File: src/rtl/playseq_sequenciador_n.sv
// PlaySeq engine: banked sequence RAM, LED preview, press checking,
// per-play timeout and record mode driven straight from the buttons.
module playseq_sequenciador_n #(
  parameter int W         = 4,
  parameter int ADDR      = 4,
  parameter int BANKS     = 4,
  parameter int T_JOGADA  = 5000,
  parameter int T_LED     = 500,
  parameter int T_APAGADO = 100,
  localparam int BW = (BANKS > 1) ? $clog2(BANKS) : 1
) (
  input  logic            clock,
  input  logic            reset_n,
  input  logic            iniciar,
  input  logic            gravar,
  input  logic [BW-1:0]   banco,
  input  logic [ADDR-1:0] tam_inicial,
  input  logic [W-1:0]    botoes,
  output logic [W-1:0]    leds,
  output logic            pronto,
  output logic            acertou,
  output logic            errou,
  output logic            timeout,
  output logic [3:0]      db_estado,
  output logic [ADDR-1:0] db_endereco,
  output logic [ADDR-1:0] db_limite,
  output logic [W-1:0]    db_jogada
);

  localparam int DEPTH = 2 ** ADDR;
  localparam int AW    = BW + ADDR;
  localparam int TM1   = (T_LED > T_APAGADO) ? T_LED : T_APAGADO;
  localparam int TMAX  = (T_JOGADA > TM1) ? T_JOGADA : TM1;
  localparam int TW    = $clog2(TMAX + 1);

  localparam logic [BW:0]   BANKS_W  = (BW + 1)'(BANKS);
  localparam logic [BW-1:0] BANK_MAX = BW'(BANKS - 1);

  typedef enum logic [3:0] {
    S_INICIAL = 4'd0,
    S_PREPARA = 4'd1,
    S_MOSTRA  = 4'd2,
    S_APAGA   = 4'd3,
    S_ESPERA  = 4'd4,
    S_COMPARA = 4'd5,
    S_PROXIMA = 4'd6,
    S_GRAVA   = 4'd7,
    S_ACERTO  = 4'd8,
    S_ERRO    = 4'd9,
    S_TMO     = 4'd10
  } state_t;

  state_t r_state;
  state_t w_state_nxt;

  logic [ADDR-1:0] r_end;
  logic [ADDR-1:0] r_lim;
  logic [BW-1:0]   r_bank;
  logic            r_rec;
  logic [TW-1:0]   r_tmr;
  logic            r_prev;
  logic [W-1:0]    r_jog;
  logic [W-1:0]    r_rdata;
  logic [W-1:0]    r_mem [BANKS*DEPTH];

  logic [ADDR-1:0] w_end_nxt;
  logic [ADDR-1:0] w_lim_nxt;
  logic [BW-1:0]   w_bank_nxt;
  logic [BW-1:0]   w_banco_cl;
  logic [AW-1:0]   w_rd_idx;
  logic [AW-1:0]   w_wr_idx;

  logic w_any;
  logic w_jogada;
  logic w_match;
  logic w_end_last;
  logic w_end_full;
  logic w_lim_full;
  logic w_led_done;
  logic w_dark_done;
  logic w_tmo_done;

  logic w_start;
  logic w_wr;
  logic w_show_adv;
  logic w_cmp_adv;
  logic w_rnd;
  logic w_cnt_en;
  logic w_cap;

  // rising edge of "any button" is one play
  assign w_any    = |botoes;
  assign w_jogada = w_any & ~r_prev;

  assign w_match    = (r_jog == r_rdata);
  assign w_end_last = (r_end == r_lim);
  assign w_end_full = (r_end == {ADDR{1'b1}});
  assign w_lim_full = (r_lim == {ADDR{1'b1}});

  assign w_led_done  = (r_tmr == TW'(T_LED - 1));
  assign w_dark_done = (r_tmr == TW'(T_APAGADO - 1));
  assign w_tmo_done  = (r_tmr == TW'(T_JOGADA - 1));

  assign w_banco_cl = ({1'b0, banco} >= BANKS_W)
                    ? BANK_MAX : banco;

  assign w_wr_idx = {r_bank, r_end};
  assign w_rd_idx = {w_bank_nxt, w_end_nxt};

  always_ff @(posedge clock or negedge reset_n) begin
    if (!reset_n) r_state <= S_INICIAL;
    else          r_state <= w_state_nxt;
  end

  always_comb begin
    w_state_nxt = r_state;
    unique case (r_state)
      S_INICIAL, S_ACERTO, S_ERRO, S_TMO:
        if (iniciar) w_state_nxt = S_PREPARA;
      S_PREPARA:
        w_state_nxt = r_rec ? S_GRAVA : S_MOSTRA;
      S_MOSTRA:
        if (w_led_done) w_state_nxt = S_APAGA;
      S_APAGA:
        if (w_dark_done)
          w_state_nxt = w_end_last ? S_ESPERA : S_MOSTRA;
      S_ESPERA:
        if (w_jogada)        w_state_nxt = S_COMPARA;
        else if (w_tmo_done) w_state_nxt = S_TMO;
      S_COMPARA:
        if (!w_match)        w_state_nxt = S_ERRO;
        else if (!w_end_last) w_state_nxt = S_ESPERA;
        else if (w_lim_full) w_state_nxt = S_ACERTO;
        else                 w_state_nxt = S_PROXIMA;
      S_PROXIMA:
        w_state_nxt = S_MOSTRA;
      S_GRAVA:
        if (w_jogada && w_end_full) w_state_nxt = S_ACERTO;
      default:
        w_state_nxt = S_INICIAL;
    endcase
  end

  always_comb begin
    leds       = '0;
    pronto     = 1'b0;
    acertou    = 1'b0;
    errou      = 1'b0;
    timeout    = 1'b0;
    w_start    = 1'b0;
    w_wr       = 1'b0;
    w_show_adv = 1'b0;
    w_cmp_adv  = 1'b0;
    w_rnd      = 1'b0;
    w_cnt_en   = 1'b0;
    w_cap      = 1'b0;
    unique case (r_state)
      S_INICIAL: begin
        pronto  = 1'b1;
        w_start = iniciar;
      end
      S_ACERTO: begin
        pronto  = 1'b1;
        acertou = 1'b1;
        w_start = iniciar;
      end
      S_ERRO: begin
        pronto  = 1'b1;
        errou   = 1'b1;
        w_start = iniciar;
      end
      S_TMO: begin
        pronto  = 1'b1;
        timeout = 1'b1;
        w_start = iniciar;
      end
      S_MOSTRA: begin
        leds     = r_rdata;
        w_cnt_en = 1'b1;
      end
      S_APAGA: begin
        w_cnt_en   = 1'b1;
        w_show_adv = w_dark_done;
      end
      S_ESPERA: begin
        leds     = botoes;
        w_cnt_en = 1'b1;
        w_cap    = 1'b1;
      end
      S_COMPARA:
        w_cmp_adv = w_match & ~w_end_last;
      S_PROXIMA:
        w_rnd = 1'b1;
      S_GRAVA: begin
        leds  = botoes;
        w_cap = 1'b1;
        w_wr  = w_jogada;
      end
      default: ;
    endcase
  end

  always_comb begin
    w_end_nxt  = r_end;
    w_lim_nxt  = r_lim;
    w_bank_nxt = r_bank;
    unique case (1'b1)
      w_start: begin
        w_bank_nxt = w_banco_cl;
        w_lim_nxt  = gravar ? {ADDR{1'b1}} : tam_inicial;
        w_end_nxt  = '0;
      end
      w_wr:
        if (!w_end_full) w_end_nxt = r_end + 1'b1;
      w_show_adv:
        w_end_nxt = w_end_last ? '0 : r_end + 1'b1;
      w_cmp_adv:
        w_end_nxt = r_end + 1'b1;
      w_rnd: begin
        w_lim_nxt = r_lim + 1'b1;
        w_end_nxt = '0;
      end
      default: ;
    endcase
  end

  always_ff @(posedge clock or negedge reset_n) begin
    if (!reset_n) begin
      r_end  <= '0;
      r_lim  <= '0;
      r_bank <= '0;
      r_rec  <= 1'b0;
      r_tmr  <= '0;
      r_prev <= 1'b0;
      r_jog  <= '0;
    end else begin
      r_end  <= w_end_nxt;
      r_lim  <= w_lim_nxt;
      r_bank <= w_bank_nxt;
      r_prev <= w_any;
      if (w_start)
        r_rec <= gravar;
      if (w_state_nxt != r_state)
        r_tmr <= '0;
      else if (w_cnt_en)
        r_tmr <= r_tmr + 1'b1;
      if (w_jogada && w_cap)
        r_jog <= botoes;
    end
  end

  // read address is the next-cycle address so data lines up with state
  always_ff @(posedge clock) begin
    if (w_wr)
      r_mem[w_wr_idx] <= botoes;
    r_rdata <= r_mem[w_rd_idx];
  end

  assign db_estado   = r_state;
  assign db_endereco = r_end;
  assign db_limite   = r_lim;
  assign db_jogada   = r_jog;

endmodule
File: config.mk
export PLATFORM = asap7
export DESIGN_NAME = playseq_sequenciador_n
export DESIGN_NICKNAME = d
export VERILOG_FILES = /design/src/rtl/playseq_sequenciador_n.sv
export SDC_FILE = /design/constraint.sdc
export NUM_CORES = 1
export LEC_CHECK = 0
export ABC_CLOCK_PERIOD_IN_PS = 330
export BUFFER_PORTS_ARGS = -buffer_cell BUFx3_ASAP7_75t_R
export CORE_UTILIZATION = 57
export CORNER = BC
export CTS_BUF_LIST = BUFx8_ASAP7_75t_R
export DETAILED_ROUTE_END_ITERATION = 12
export PLACE_DENSITY = 0.9
export SYNTH_ARGS = -nofsm -noshare
export SYNTH_HDL_FRONTEND = slang
export SYNTH_SLANG_ARGS = --single-unit
File: constraint.sdc
# times in ps, capacitances in fF
create_clock -name clock -period 330 [get_ports clock]
set_clock_uncertainty 10 [all_clocks]
set_input_delay 0 -clock clock [delete_from_list [all_inputs] [get_ports clock]]
set_output_delay 0 -clock clock [all_outputs]
set_load 5 [all_outputs]
==> impl_summary.txt, run 1 <==
----------------------------------------------------
[Clock tree]
  Root buffer cell ... BUFx8
  Clock latency at the later pin of the worst-skew pair ... 62 ps
  Clock transition at the registers of the reported paths ... 13 ps
  TritonCTS clock tree ... built
  Worst-case clock buffer depth ... 3
  Number of sinks driven by the clock tree ... 293
  Number of buffers inserted during clock tree synthesis ... 34
  Level count of the clock H-tree ... 2

[Synth]
  Post-synthesis share of cell area spent on xor and xnor gates ... about 1.3%
  Fraction of registers with async set/reset ... 11.3%
  Netlist Area Pre-Place ... 216 sq um
  Most used flip-flop cell after synthesis ... DFFHQNx1
  Yosys cell types ... 40
  Combinational family with the most area after synthesis ... compound AO/OA/AOI/OAI gates
  Area fraction in compound gates after synthesis ... a little over a quarter
  Syn Area/Cell ... roughly 0.13 sq um
  Post-Synthesis Cells ... 1654
  Post-synthesis adder-cell area fraction ... 0.0608%
  Sequential fraction of the synthesis area ... 40.9%
  Yosys synthesis warning count ... 1
  Seq cells post-synth ... 293
  Post-synthesis share of cell area spent on and, or, nand and nor gates ... 25.4%

[Drt]
  Number of violations reported at the end of detailed-routing iteration 0 ... roughly 450
  Remaining number of nets flagged by the antenna check after routing ... 0
  Total Routed Length ... 5070 um
  Via density per instance ... slightly above 8
  First drt pass iteration count ... 4
  Final routed DRC violation total ... 0
  Routed WL per cell ... approximately 2.5 um
  Total number of vias ... 16400

[Finish]
  Fraction of final layout cells with drive strength greater than 1 ... 32.2%
  Synthesis-to-finish area growth ... 13.1%
  Final design instance area without fill ... roughly 240 sq um
  Commonest cells after routing, fill and taps aside ... 307 x NAND2x1, 260 x DFFHQNx1, 171 x AO21x1, 153 x BUFx3, 139 x NOR2x1
  Number of antenna diodes ... 0
  Fill cell instance count of the final layout ... approximately 1600
  Most common cell after layout, fill and taps aside ... NAND2x1
  Register Area ... 88.3 sq um
  Area taken by multi-input logic gates ... ~110 sq um
  Net total in the final layout ... 1857

[STA]
  Number of hold-slack violations in the final timing report ... 0
  Least setup slack across all paths after layout ... -27.2 ps
  Post-route clock period utilization ... 108%
  Setup-violating endpoint count in the final report ... 4
  Slew at the pin with the worst max-slew slack ... 205 ps
  TNS Setup ... -105 ps
  Hold slack ... 0.285 ps
  Final Critical Period ... ~360 ps
  Fmax ... 2800 MHz
  RSZ-0062 raised after global routing ... true
  Headroom to the max-slew limit ... between 30 and 40%
  Number of pins with negative max-slew slack in the final report ... 0

[Placement]
  Global placement routability congestion ... 0.600
  Placement-stage worst setup slack ... -17.2 ps
  Total cell area at the placement stage ... roughly 230 sq um
  Quantity of I/O buffers inserted on ports ... 37
  Post-DP HPWL ... approximately 3300 um

[Floorplanning]
  Core outline area ... roughly 370 sq um
  Row count ... 71
  Number of top-level design ports ... 38
  Die X ... 21.5 um
  Initial Util ... between 50% and 60%
  Die outline area ... between 400 and 500 sq um
  Height of the die ... between 20 and 25 um

[Global routing]
  Vias in the first global route ... 14800
  Pin count of the biggest net entering global routing ... 67
  GRT Util Overall ... between 10% and 20%
  Wire length of the first global-routing pass ... 7720 um
  Global route total overflow ... 0

[Hold path]
  Hold Crit Depth ... 4
  Hold path start ... botoes[2]
  Worst hold-check path type ... input port to flip-flop
  Min-Delay Endpoint ... db_jogada[2]$_DFFE_PN0P_

[Pwr]
  Static Leak ... approximately 170 nW
  Ratio of total power to cell area ... 15800 nW/um^2
  Largest vdd supply drop ... 5480 uV
  Overall Power ... roughly 3.9 mW

[Critical path]
  Critical path capture point type ... flip-flop
  CP arrival ... 403 ps
  Setup slack of the worst register-to-register path ... -27 ps
  Number of cells on the worst reg-to-reg path ... 13
  Required arrival time at the worst endpoint ... 376 ps
  Critical register-to-register path endpoint ... r_rdata[2]$_DFF_P_
  CP Class ... flip-flop to flip-flop
  Startpoint kind of the worst setup timing path ... flip-flop
  Crit path max fanout ... 27
  Critical R2R Launch ... db_endereco[0]$_DFF_PN0_

[Outcome]
  Violated checks ... setup timing
  Status ... complete, but fails checks

[Run]
  Max-cap violations ... 0

----------------------------------------------------
cells by family after synthesis:
family,count (synthesis)
xor+xnor,18
buf+inv,213
simple gates,613
compound gates,515
flops,293
fa+ha+maj,1
other cells,1
through the flow:
stage	instances	util, %
floorplan	1686	-
global placement	1881	61.8
detailed placement	1881	61.8
CTS	1998	65.4
global route	2008	65.7
finish	2008	65.7
routing by layer:
metal,vias up,wire [um],global-route usage [%],part of all wire [%]
M7,-,0,0,0
M6,0,0,0,0
M5,2,170,3.41,3.4
M4,160,698,2.98,14
M3,1411,2600,27.5,51
M2,8740,1600,29.0,32
M1,6066,-,-,-
worst max-delay path: stages (launching register included):
cell and delay (ps):
DFFASRHQNx1 47, BUFx3 19, XOR2x2 19, OR4x1 34, BUFx3 19, OAI21x1 10, AO21x2 29, BUFx6f 22
BUFx3 26, AOI22x1 11, AO32x1 28, OA211x2 24, OA33x2 29, AND2x2 16
worst max path at each step:
| stage | start | to | slack, ps | depth (start not counted) |
|---|---|---|---|---|
| final | db_endereco[0]$_DFF_PN0_ | r_rdata[2]$_DFF_P_ | -27 | 13 |
| after global routing | db_estado[0]$_DFF_PN0_ | r_rdata[2]$_DFF_P_ | -30 | 14 |
| after CTS | db_jogada[2]$_DFFE_PN0P_ | r_rdata[2]$_DFF_P_ | -16 | 12 |
| after detailed placement | db_jogada[2]$_DFFE_PN0P_ | r_rdata[0]$_DFF_P_ | -17 | 12 |
| after global placement | db_jogada[2]$_DFFE_PN0P_ | r_rdata[2]$_DFF_P_ | -13 | 12 |
| after floorplan | db_endereco[0]$_DFF_PN0_ | r_rdata[2]$_DFF_P_ | -6 | 13 |
synthesized netlist by cell type (all sizes together), types with 2 or more instances:
cell	count	area, sq um
OR2	13	1.14
OR4	8	0.816
AOI21	2	0.233
NAND3	3	0.481
XOR2	10	1.60
OAI21	8	0.933
OA33	8	1.17
BUF	125	9.43
OA211	86	10.0
NOR3	2	0.452
AND5	3	0.525
OA21	116	11.8
INV	88	3.92
DFFASRHQN	33	12.5
AOI22	49	7.14
AO22	4	0.525
AND2	49	4.34
AO32	33	3.85
NAND2	307	26.9
AND4	12	1.22
AND3	64	5.60
XNOR2	8	1.28
DFFHQN	260	75.8
AO21	172	15.0
AO221	33	4.81
AOI211	2	0.350
NOR2	139	12.2
OR3	12	1.05
final cells by class:
class                      instances  share of cell area [%]
multi-input combinational       1148                    46.9
timing repair buffer             244                    9.59
tap                              142                    1.70
timing repair inverter             1                  0.0358
clock buffer                      42                    3.01
tie                               33                   0.591
clock inverter                    17                   0.358
sequential                       293                    36.2
inverter                          88                    1.65
timing repair:
| item | CTS | global route |
|---|---|---|
| setup buffers | 6 | 7 |
| hold buffers | 50 | 0 |
| gates cloned | 2 | 3 |
| endpoints found under the setup margin | 4 | 6 |
| pin swaps | 5 | 9 |
| hold endpoints to repair | 52 | 0 |
| resized for setup | 19 | 2 |
report_power, final:
group / leakage [nW] / switching [mW] / internal (mW)
Sequential: 37.1 / 0.0523 / 1.39
Clock: 6.82 / 0.487 / 0.587
Combinational: 130 / 0.680 / 0.654
flip-flops by register name, indices dropped and copies added (netlist names):
| register | count |
|---|---|
| db_endereco | 4 |
| r_tmr | 13 |
| db_jogada | 4 |
| r_prev | 1 |
| r_rec | 1 |
| r_mem | 256 |
| r_bank | 2 |
| r_rdata | 4 |
| db_estado | 4 |
| db_limite | 4 |
No activity file was read; power rests on OpenSTA's default activity.
==> run 2, diff against run 1 <==
--- a/config.mk
+++ b/config.mk
@@ -12,5 +12,5 @@
 export CTS_BUF_LIST = BUFx8_ASAP7_75t_R
 export DETAILED_ROUTE_END_ITERATION = 12
-export PLACE_DENSITY = 0.9
+export PLACE_DENSITY = 0.79
 export SYNTH_ARGS = -nofsm -noshare
 export SYNTH_HDL_FRONTEND = slang
==> constraint.sdc (replaced) <==
# times in ps, capacitances in fF
create_clock -name clock -period 330 [get_ports clock]
set_clock_uncertainty 10 [all_clocks]
set_input_delay 16.5 -clock clock [delete_from_list [all_inputs] [get_ports clock]]
set_output_delay 16.5 -clock clock [all_outputs]
set_load 5 [all_outputs]
==> run 2 against run 1 <==
  * The flow still finishes with violations (setup timing)
  * Count of clock-buffer cells in the layout rose by 3
  * Via count decreased by 3.0%
  * First-iteration DRC count fell by 13%
==> impl_summary.txt, run 2 (synthesized netlist as in run 1, its figures left out) <==
----------------------------------------------------
[Outcome]
  Status ... complete, but fails checks
  Violated checks ... setup timing

[Finish]
  Flip-flop count of the largest register after layout ... 256 (unchanged)
  Fill cell instance count of the final layout ... 1786 (+15%)
  Post-route non-filler standard cell count ... 2007 (-0.050%)
  Final design instance area without fill ... 245 sq um (+0.37%)
  Number of antenna diodes ... 0 (unchanged)
  Net total in the final layout ... 1853 (-0.22%)
  Commonest cells after routing, fill and taps aside ... 307 x NAND2x1, 260 x DFFHQNx1, 172 x AO21x1, 159 x BUFx3, 138 x NOR2x1
  Synthesis-to-finish area growth ... 13.5%
  Largest registers ranked by flip-flop count ... r_mem (256), r_tmr (13)
  Register Area ... 88.3 sq um (unchanged)
  Fraction of final layout cells with drive strength greater than 1 ... 31.9% (-0.25 points)
  Most common cell after layout, fill and taps aside ... NAND2x1
  Most flops, register ... r_mem
  Util after Layout ... 65.9% (+0.24 points)
  Area taken by multi-input logic gates ... 114 sq um (about the same)

[STA]
  Hold slack ... 4.46 ps (+4.18 ps)
  Slew at the pin with the worst max-slew slack ... 170 ps (-35.4 ps)
  Post-route clock period utilization ... 107% (-0.74 points)
  Fmax ... 2820 MHz (+0.69%)
  TNS Setup ... -95.0 ps (+9.77 ps)
  Final Critical Period ... 355 ps (-2.45 ps)
  Number of pins with negative max-slew slack in the final report ... 0 (unchanged)
  Number of hold-slack violations in the final timing report ... 0 (unchanged)
  Headroom to the max-slew limit ... 47.0% (+11 points)
  Setup-violating endpoint count in the final report ... 4 (unchanged)
  RSZ-0062 raised after global routing ... true
  Least setup slack across all paths after layout ... -24.7 ps (+2.45 ps)

[Global routing]
  Pin count of the biggest net entering global routing ... 67 (unchanged)
  Global route total overflow ... 0 (unchanged)
  Wire length of the first global-routing pass ... 7480 um (-3.0%)
  Vias in the first global route ... 14300 (-3.1%)
  GRT Util Overall ... 12.6% (-0.34 points)

[Placement]
  Quantity of I/O buffers inserted on ports ... 37 (unchanged)
  Placement-stage worst setup slack ... -16.4 ps (+0.761 ps)
  Inst Count DP ... 1895 (+0.74%)
  Total cell area at the placement stage ... 231 sq um (+0.63%)
  Post-DP HPWL ... 3190 um (-2.4%)
  Global placement routability congestion ... 0.590 (-1.7%)

[Pwr]
  Static Leak ... 176 nW (+1.3%)
  Largest vdd supply drop ... 4460 uV (-19%)
  Ratio of total power to cell area ... 15900 nW/um^2 (+0.65%)
  Overall Power ... 3.89 mW (+1.0%)

[Drt]
  Total number of vias ... 15900 (-3.0%)
  First drt pass iteration count ... 4 (unchanged)
  Number of violations reported at the end of detailed-routing iteration 0 ... 390 (-13%)
  Remaining number of nets flagged by the antenna check after routing ... 0 (unchanged)
  Final routed DRC violation total ... 0 (unchanged)
  Via density per instance ... 7.92 (-3.0%)
  Total Routed Length ... 4860 um (-4.1%)
  Routed WL per cell ... 2.42 um (-4.1%)

[Clock tree]
  Number of buffers inserted during clock tree synthesis ... 35 (+2.9%)
  Number of sinks driven by the clock tree ... 293 (unchanged)
  Root buffer cell ... BUFx8
  Clock transition at the registers of the reported paths ... 12 ps (about the same)
  Level count of the clock H-tree ... 2 (unchanged)
  Worst-case clock buffer depth ... 3 (unchanged)
  TritonCTS clock tree ... built
  Clock latency at the later pin of the worst-skew pair ... 63 ps (+2 ps)

[Hold path]
  Worst hold-check path type ... input port to flip-flop

[Floorplanning]
  Die outline area ... 460 sq um (unchanged)
  Core outline area ... 372 sq um (unchanged)
  Initial Util ... 58.1% (unchanged)
  Number of top-level design ports ... 38 (unchanged)
  Die X ... 21.5 um (unchanged)
  Row count ... 71 (unchanged)
  Height of the die ... 21.5 um (unchanged)

[Critical path]
  Critical path capture point type ... flip-flop
  Critical R2R Launch ... db_jogada[3]$_DFFE_PN0P_
  CP Class ... flip-flop to flip-flop
  Worst Setup SP ... db_jogada[3]$_DFFE_PN0P_
  Critical register-to-register path endpoint ... r_rdata[0]$_DFF_P_
  Crit path max fanout ... 12 (-56%)
  Critical path endpoint ... r_rdata[0]$_DFF_P_
  Required arrival time at the worst endpoint ... 379 ps (+3 ps)
  CP arrival ... 404 ps (about the same)
  Setup slack of the worst register-to-register path ... -25 ps (+2 ps)
  Number of cells on the worst reg-to-reg path ... 12 (-1)
  Startpoint kind of the worst setup timing path ... flip-flop

[Run]
  Max-cap violations ... 0 (unchanged)

----------------------------------------------------
==> run 2: power by group <==
group / internal (mW) / switching, mW
clock: 0.627 / 0.489
combinational: 0.664 / 0.668
sequential: 1.39 / 0.0517
==> run 2: worst min-delay path by stage <==
stage	endpoint	from	slack [ps]	cells after the start
finish	r_bank[1]$_DFF_PN0_	banco[1]	4	5
global route	r_bank[1]$_DFF_PN0_	banco[1]	2	5
CTS	r_bank[0]$_DFF_PN0_	banco[0]	0.5	5
detailed placement	db_estado[2]$_DFF_PN0_	reset_n	18	1
global placement	db_estado[2]$_DFF_PN0_	reset_n	18	1
floorplan	db_endereco[0]$_DFF_PN0_	reset_n	-10	0
==> run 2: repair_timing <==
action                                  4_1_cts  5_1_grt
gates cloned                                  3        1
resized for setup                            18        4
endpoints found under the setup margin        4        5
hold buffers                                 37        0
pin swaps                                     7        6
endpoints found under the hold margin        43        0
setup buffers                                 5        3
==> run 2: cell type report <==
cell class,count,area share [%]
Tap cell,142,1.69
Clock buffer,45,3.21
Sequential cell,293,36.0
Timing Repair inverter,1,0.0298
Multi-Input combinational cell,1148,46.7
Inverter,88,1.64
Timing Repair Buffer,239,9.70
Tie cell,33,0.589
Clock inverter,18,0.363
==> run 2: critical path, cell delays in order (launching register included) <==
cell	delay [ps]
DFFASRHQNx1	45
XOR2x2	22
OR4x1	35
OR3x1	30
AND4x1	22
NOR3x2	19
BUFx6f	19
BUFx12f	21
AOI22x1	9
AO221x1	25
OA211x2	30
OA33x2	30
AND2x2	16
==> run 2: per-layer routing <==
layer  track usage (%)  vias to the layer above  wire length, um
M1                   -                     6060                -
M2                29.3                     8685             1720
M3                26.6                     1027             2450
M4                2.89                      115              568
M5                2.50                        0              118
M6                   0                        0                0
M7                   0                        -                0
==> run 3, diff against run 2 <==
- CORE_UTILIZATION: 57 -> 58
- PLACE_DENSITY: 0.79 -> 0.8
- RECOVER_POWER: default -> 25
==> run 3 against run 2 <==
  * The run still ends with setup timing unresolved
  * Global-route usage is essentially flat
  * Routed wire length grew 0.72%
  * Fmax grew 1.0%
  * Clock power is essentially flat
  * Combinational power is essentially flat
  * Total power grew 0.52%
  * Worst hold slack lost 0.81 ps
==> impl_summary.txt, run 3 (synthesized netlist as in run 1, its figures left out) <==
----------------------------------------------------
[Critical path]
  Largest stage delay on the critical path ... 47 ps (+2 ps)
  Most frequent CP cell ... OA211x2
  Critical Path Slowest Stage Cell ... DFFASRHQNx1
  CP arrival ... 399 ps (-5 ps)
  Required arrival time at the worst endpoint ... 377 ps (-2 ps)
  CP Class ... flip-flop to flip-flop
  Critical path capture point type ... flip-flop
  Startpoint kind of the worst setup timing path ... flip-flop
  Crit path max fanout ... 14 (+2)
  Critical path cell sequence ... BUFx3 > XOR2x2 > OR4x1 > OA211x2 > NOR3x2 > INVx5 > BUFx12f > OA211x2 > AO221x1 > OA211x2 > OA33x2 > AND2x2

[Finish]
  Final design instance area without fill ... 246 sq um (+0.55%)
  Fraction of final layout cells with drive strength greater than 1 ... 32.6% (+0.68 points)
  Flip-flop count of the largest register after layout ... 256 (unchanged)
  Fill cell instance count of the final layout ... 1805 (+1.1%)
  Post-route non-filler standard cell count ... 2014 (+0.35%)
  Largest registers ranked by flip-flop count ... r_mem (256), r_tmr (13)
  Commonest cells after routing, fill and taps aside ... 307 x NAND2x1, 260 x DFFHQNx1, 171 x AO21x1, 139 x NOR2x1, 129 x BUFx3
  Most common cell after layout, fill and taps aside ... NAND2x1
  Net total in the final layout ... 1861 (+0.43%)
  Synthesis-to-finish area growth ... 14.1%
  Number of antenna diodes ... 0 (unchanged)
  Most flops, register ... r_mem

[Global routing]
  Vias in the first global route ... 14400 (+0.40%)
  Wire length of the first global-routing pass ... 7410 um (-0.92%)
  Global route total overflow ... 0 (unchanged)
  Pin count of the biggest net entering global routing ... 67 (unchanged)
  GRT Util Overall ... 12.6% (about the same)

[Pwr]
  Static Leak ... 179 nW (+1.6%)
  Logic gate share of total power ... 33.8% (-0.4 points)
  Switching share of power ... 31.0% (-0.060 points)
  Overall Power ... 3.91 mW (+0.52%)
  NetSw ... 1.21 mW (+0.33%)
  Internal ... 2.70 mW (+0.61%)
  Relative contribution of sequential cells to total power ... 36.9% (-0.2 points)
  Part of the power in the clock network ... 29.3% (+0.6 points)
  Ratio of total power to cell area ... 15900 nW/um^2 (about the same)
  Largest vdd supply drop ... 5980 uV (+34%)

[Clock tree]
  Clock transition at the registers of the reported paths ... 12 ps (about the same)
  Worst-case clock buffer depth ... 3 (unchanged)
  Clock latency at the later pin of the worst-skew pair ... 63 ps (about the same)
  TritonCTS clock tree ... built
  Level count of the clock H-tree ... 2 (unchanged)
  Root buffer cell ... BUFx8
  Number of buffers inserted during clock tree synthesis ... 35 (unchanged)
  Number of sinks driven by the clock tree ... 293 (unchanged)

[Run]
  Max-cap violations ... 0 (unchanged)

[STA]
  RSZ-0062 raised after global routing ... true
  Setup-violating endpoint count in the final report ... 4 (unchanged)
  Least setup slack across all paths after layout ... -21.2 ps (+3.55 ps)
  Post-route clock period utilization ... 106% (-1.1 points)
  Final Critical Period ... 351 ps (-3.55 ps)
  Number of hold-slack violations in the final timing report ... 0 (unchanged)
  Slew at the pin with the worst max-slew slack ... 203 ps (+33.4 ps)
  Hold slack ... 3.66 ps (-0.808 ps)
  Fmax ... 2850 MHz (+1.0%)
  Headroom to the max-slew limit ... 36.5% (-10 points)
  Number of pins with negative max-slew slack in the final report ... 0 (unchanged)

[Floorplanning]
  Number of top-level design ports ... 38 (unchanged)
  Die X ... 21.3 um (-0.79%)
  Die outline area ... 453 sq um (-1.6%)
  Core outline area ... 369 sq um (-0.84%)
  Initial Util ... 58.6% (+0.49 points)
  Row count ... 71 (unchanged)
  Height of the die ... 21.3 um (-0.79%)

[Drt]
  Via density per instance ... 7.93 (+0.22%)
  Number of violations reported at the end of detailed-routing iteration 0 ... 434 (+11%)
  Routed WL per cell ... 2.43 um (+0.37%)
  Total number of vias ... 16000 (+0.57%)
  Remaining number of nets flagged by the antenna check after routing ... 0 (unchanged)
  Final routed DRC violation total ... 0 (unchanged)
  Total Routed Length ... 4890 um (+0.72%)
  First drt pass iteration count ... 4 (unchanged)

[Placement]
  Quantity of I/O buffers inserted on ports ... 37 (unchanged)
  Inst Count DP ... 1900 (+0.26%)
  Total cell area at the placement stage ... 232 sq um (+0.47%)
  Global placement routability congestion ... 0.585 (-0.90%)
  Post-DP HPWL ... 3250 um (+1.9%)
  Placement-stage worst setup slack ... -10.7 ps (+5.73 ps)

[Outcome]
  Status ... complete, but fails checks
  Violated checks ... setup timing

[Hold path]
  Worst hold-check path type ... input port to flip-flop

----------------------------------------------------
run 3: cell count changes in the layout (fill, tap and decap cells not counted), sizes merged:
cell,delta
AO21,-1
INV,-3
BUF,+11
run 3: critical path, delay by kind of cell (launching register included):
family,cells,cell delay [ps]
xor+xnor,1,19
compound gates,5,140
flops,1,47
simple gates,3,66
buf+inv,3,53
run 3: path summary, 6_finish.rpt:
path,slack [ps],cells after the start,from,to
worst max-delay path,-21,12,db_endereco[0]$_DFF_PN0_,r_rdata[3]$_DFF_P_
worst min-delay path,4,5,banco[0],r_bank[0]$_DFF_PN0_
worst max register to register,-21,12,db_endereco[0]$_DFF_PN0_,r_rdata[3]$_DFF_P_
worst min register to register,35,2,r_mem[34][2]$_DFFE_PP_,r_mem[34][2]$_DFFE_PP_
max in group asynchronous,277,5,reset_n,db_jogada[0]$_DFFE_PN0P_
min in group asynchronous,11,5,reset_n,r_tmr[0]$_DFFE_PN0P_
run 3: repair_timing:
item	CTS	global route
setup buffers	4	8
pin swaps	4	18
hold buffers	35	0
gates resized for setup	6	22
hold endpoints to repair	41	0
gates cloned	0	5
endpoints found under the setup margin	4	4
run 3: final cells by class:
class / instances / area, sq um / share of cell area [%]
multi-input cells: 1147 / 114 / 46.4
flip-flops and latches: 293 / 88.3 / 35.9
repair buffers: 248 / 25.0 / 10.1
clock buffers: 47 / 8.22 / 3.34
well taps: 142 / 4.14 / 1.68
inverters: 88 / 4.01 / 1.63
tie cells: 33 / 1.44 / 0.586
clock inverters: 15 / 0.831 / 0.337
repair inverters: 1 / 0.0583 / 0.0237
run 3: power groups by stage:
stage                     clock (mW)  combinational [mW]  sequential, mW
after floorplan                    0               0.930            1.48
after global placement             0                1.23            1.49
after detailed placement           0                1.23            1.49
after CTS                       1.15                1.27            1.44
after global routing            1.19                1.35            1.44
final                           1.15                1.32            1.44
run 3: routing by layer:
metal / vias to the layer above / GRT usage (%) / wire, um
M3: 1096 / 27.1 / 2520
M7: - / 0 / 0
M2: 8698 / 29.4 / 1690
M6: 0 / 0 / 0
M5: 0 / 2.23 / 107
M1: 6073 / - / -
M4: 110 / 2.54 / 578
run 3: through the flow:
| step | util (%) | TNS (ps) |
|---|---|---|
| 2_1_floorplan | - | -19.4 |
| 3_3_place_gp | 63.0 | -30.3 |
| 3_5_place_dp | 63.0 | -39.5 |
| 4_1_cts | 66.3 | -40.0 |
| 5_1_grt | 66.9 | -86.9 |
| 6_report | 66.9 | -81.2 |
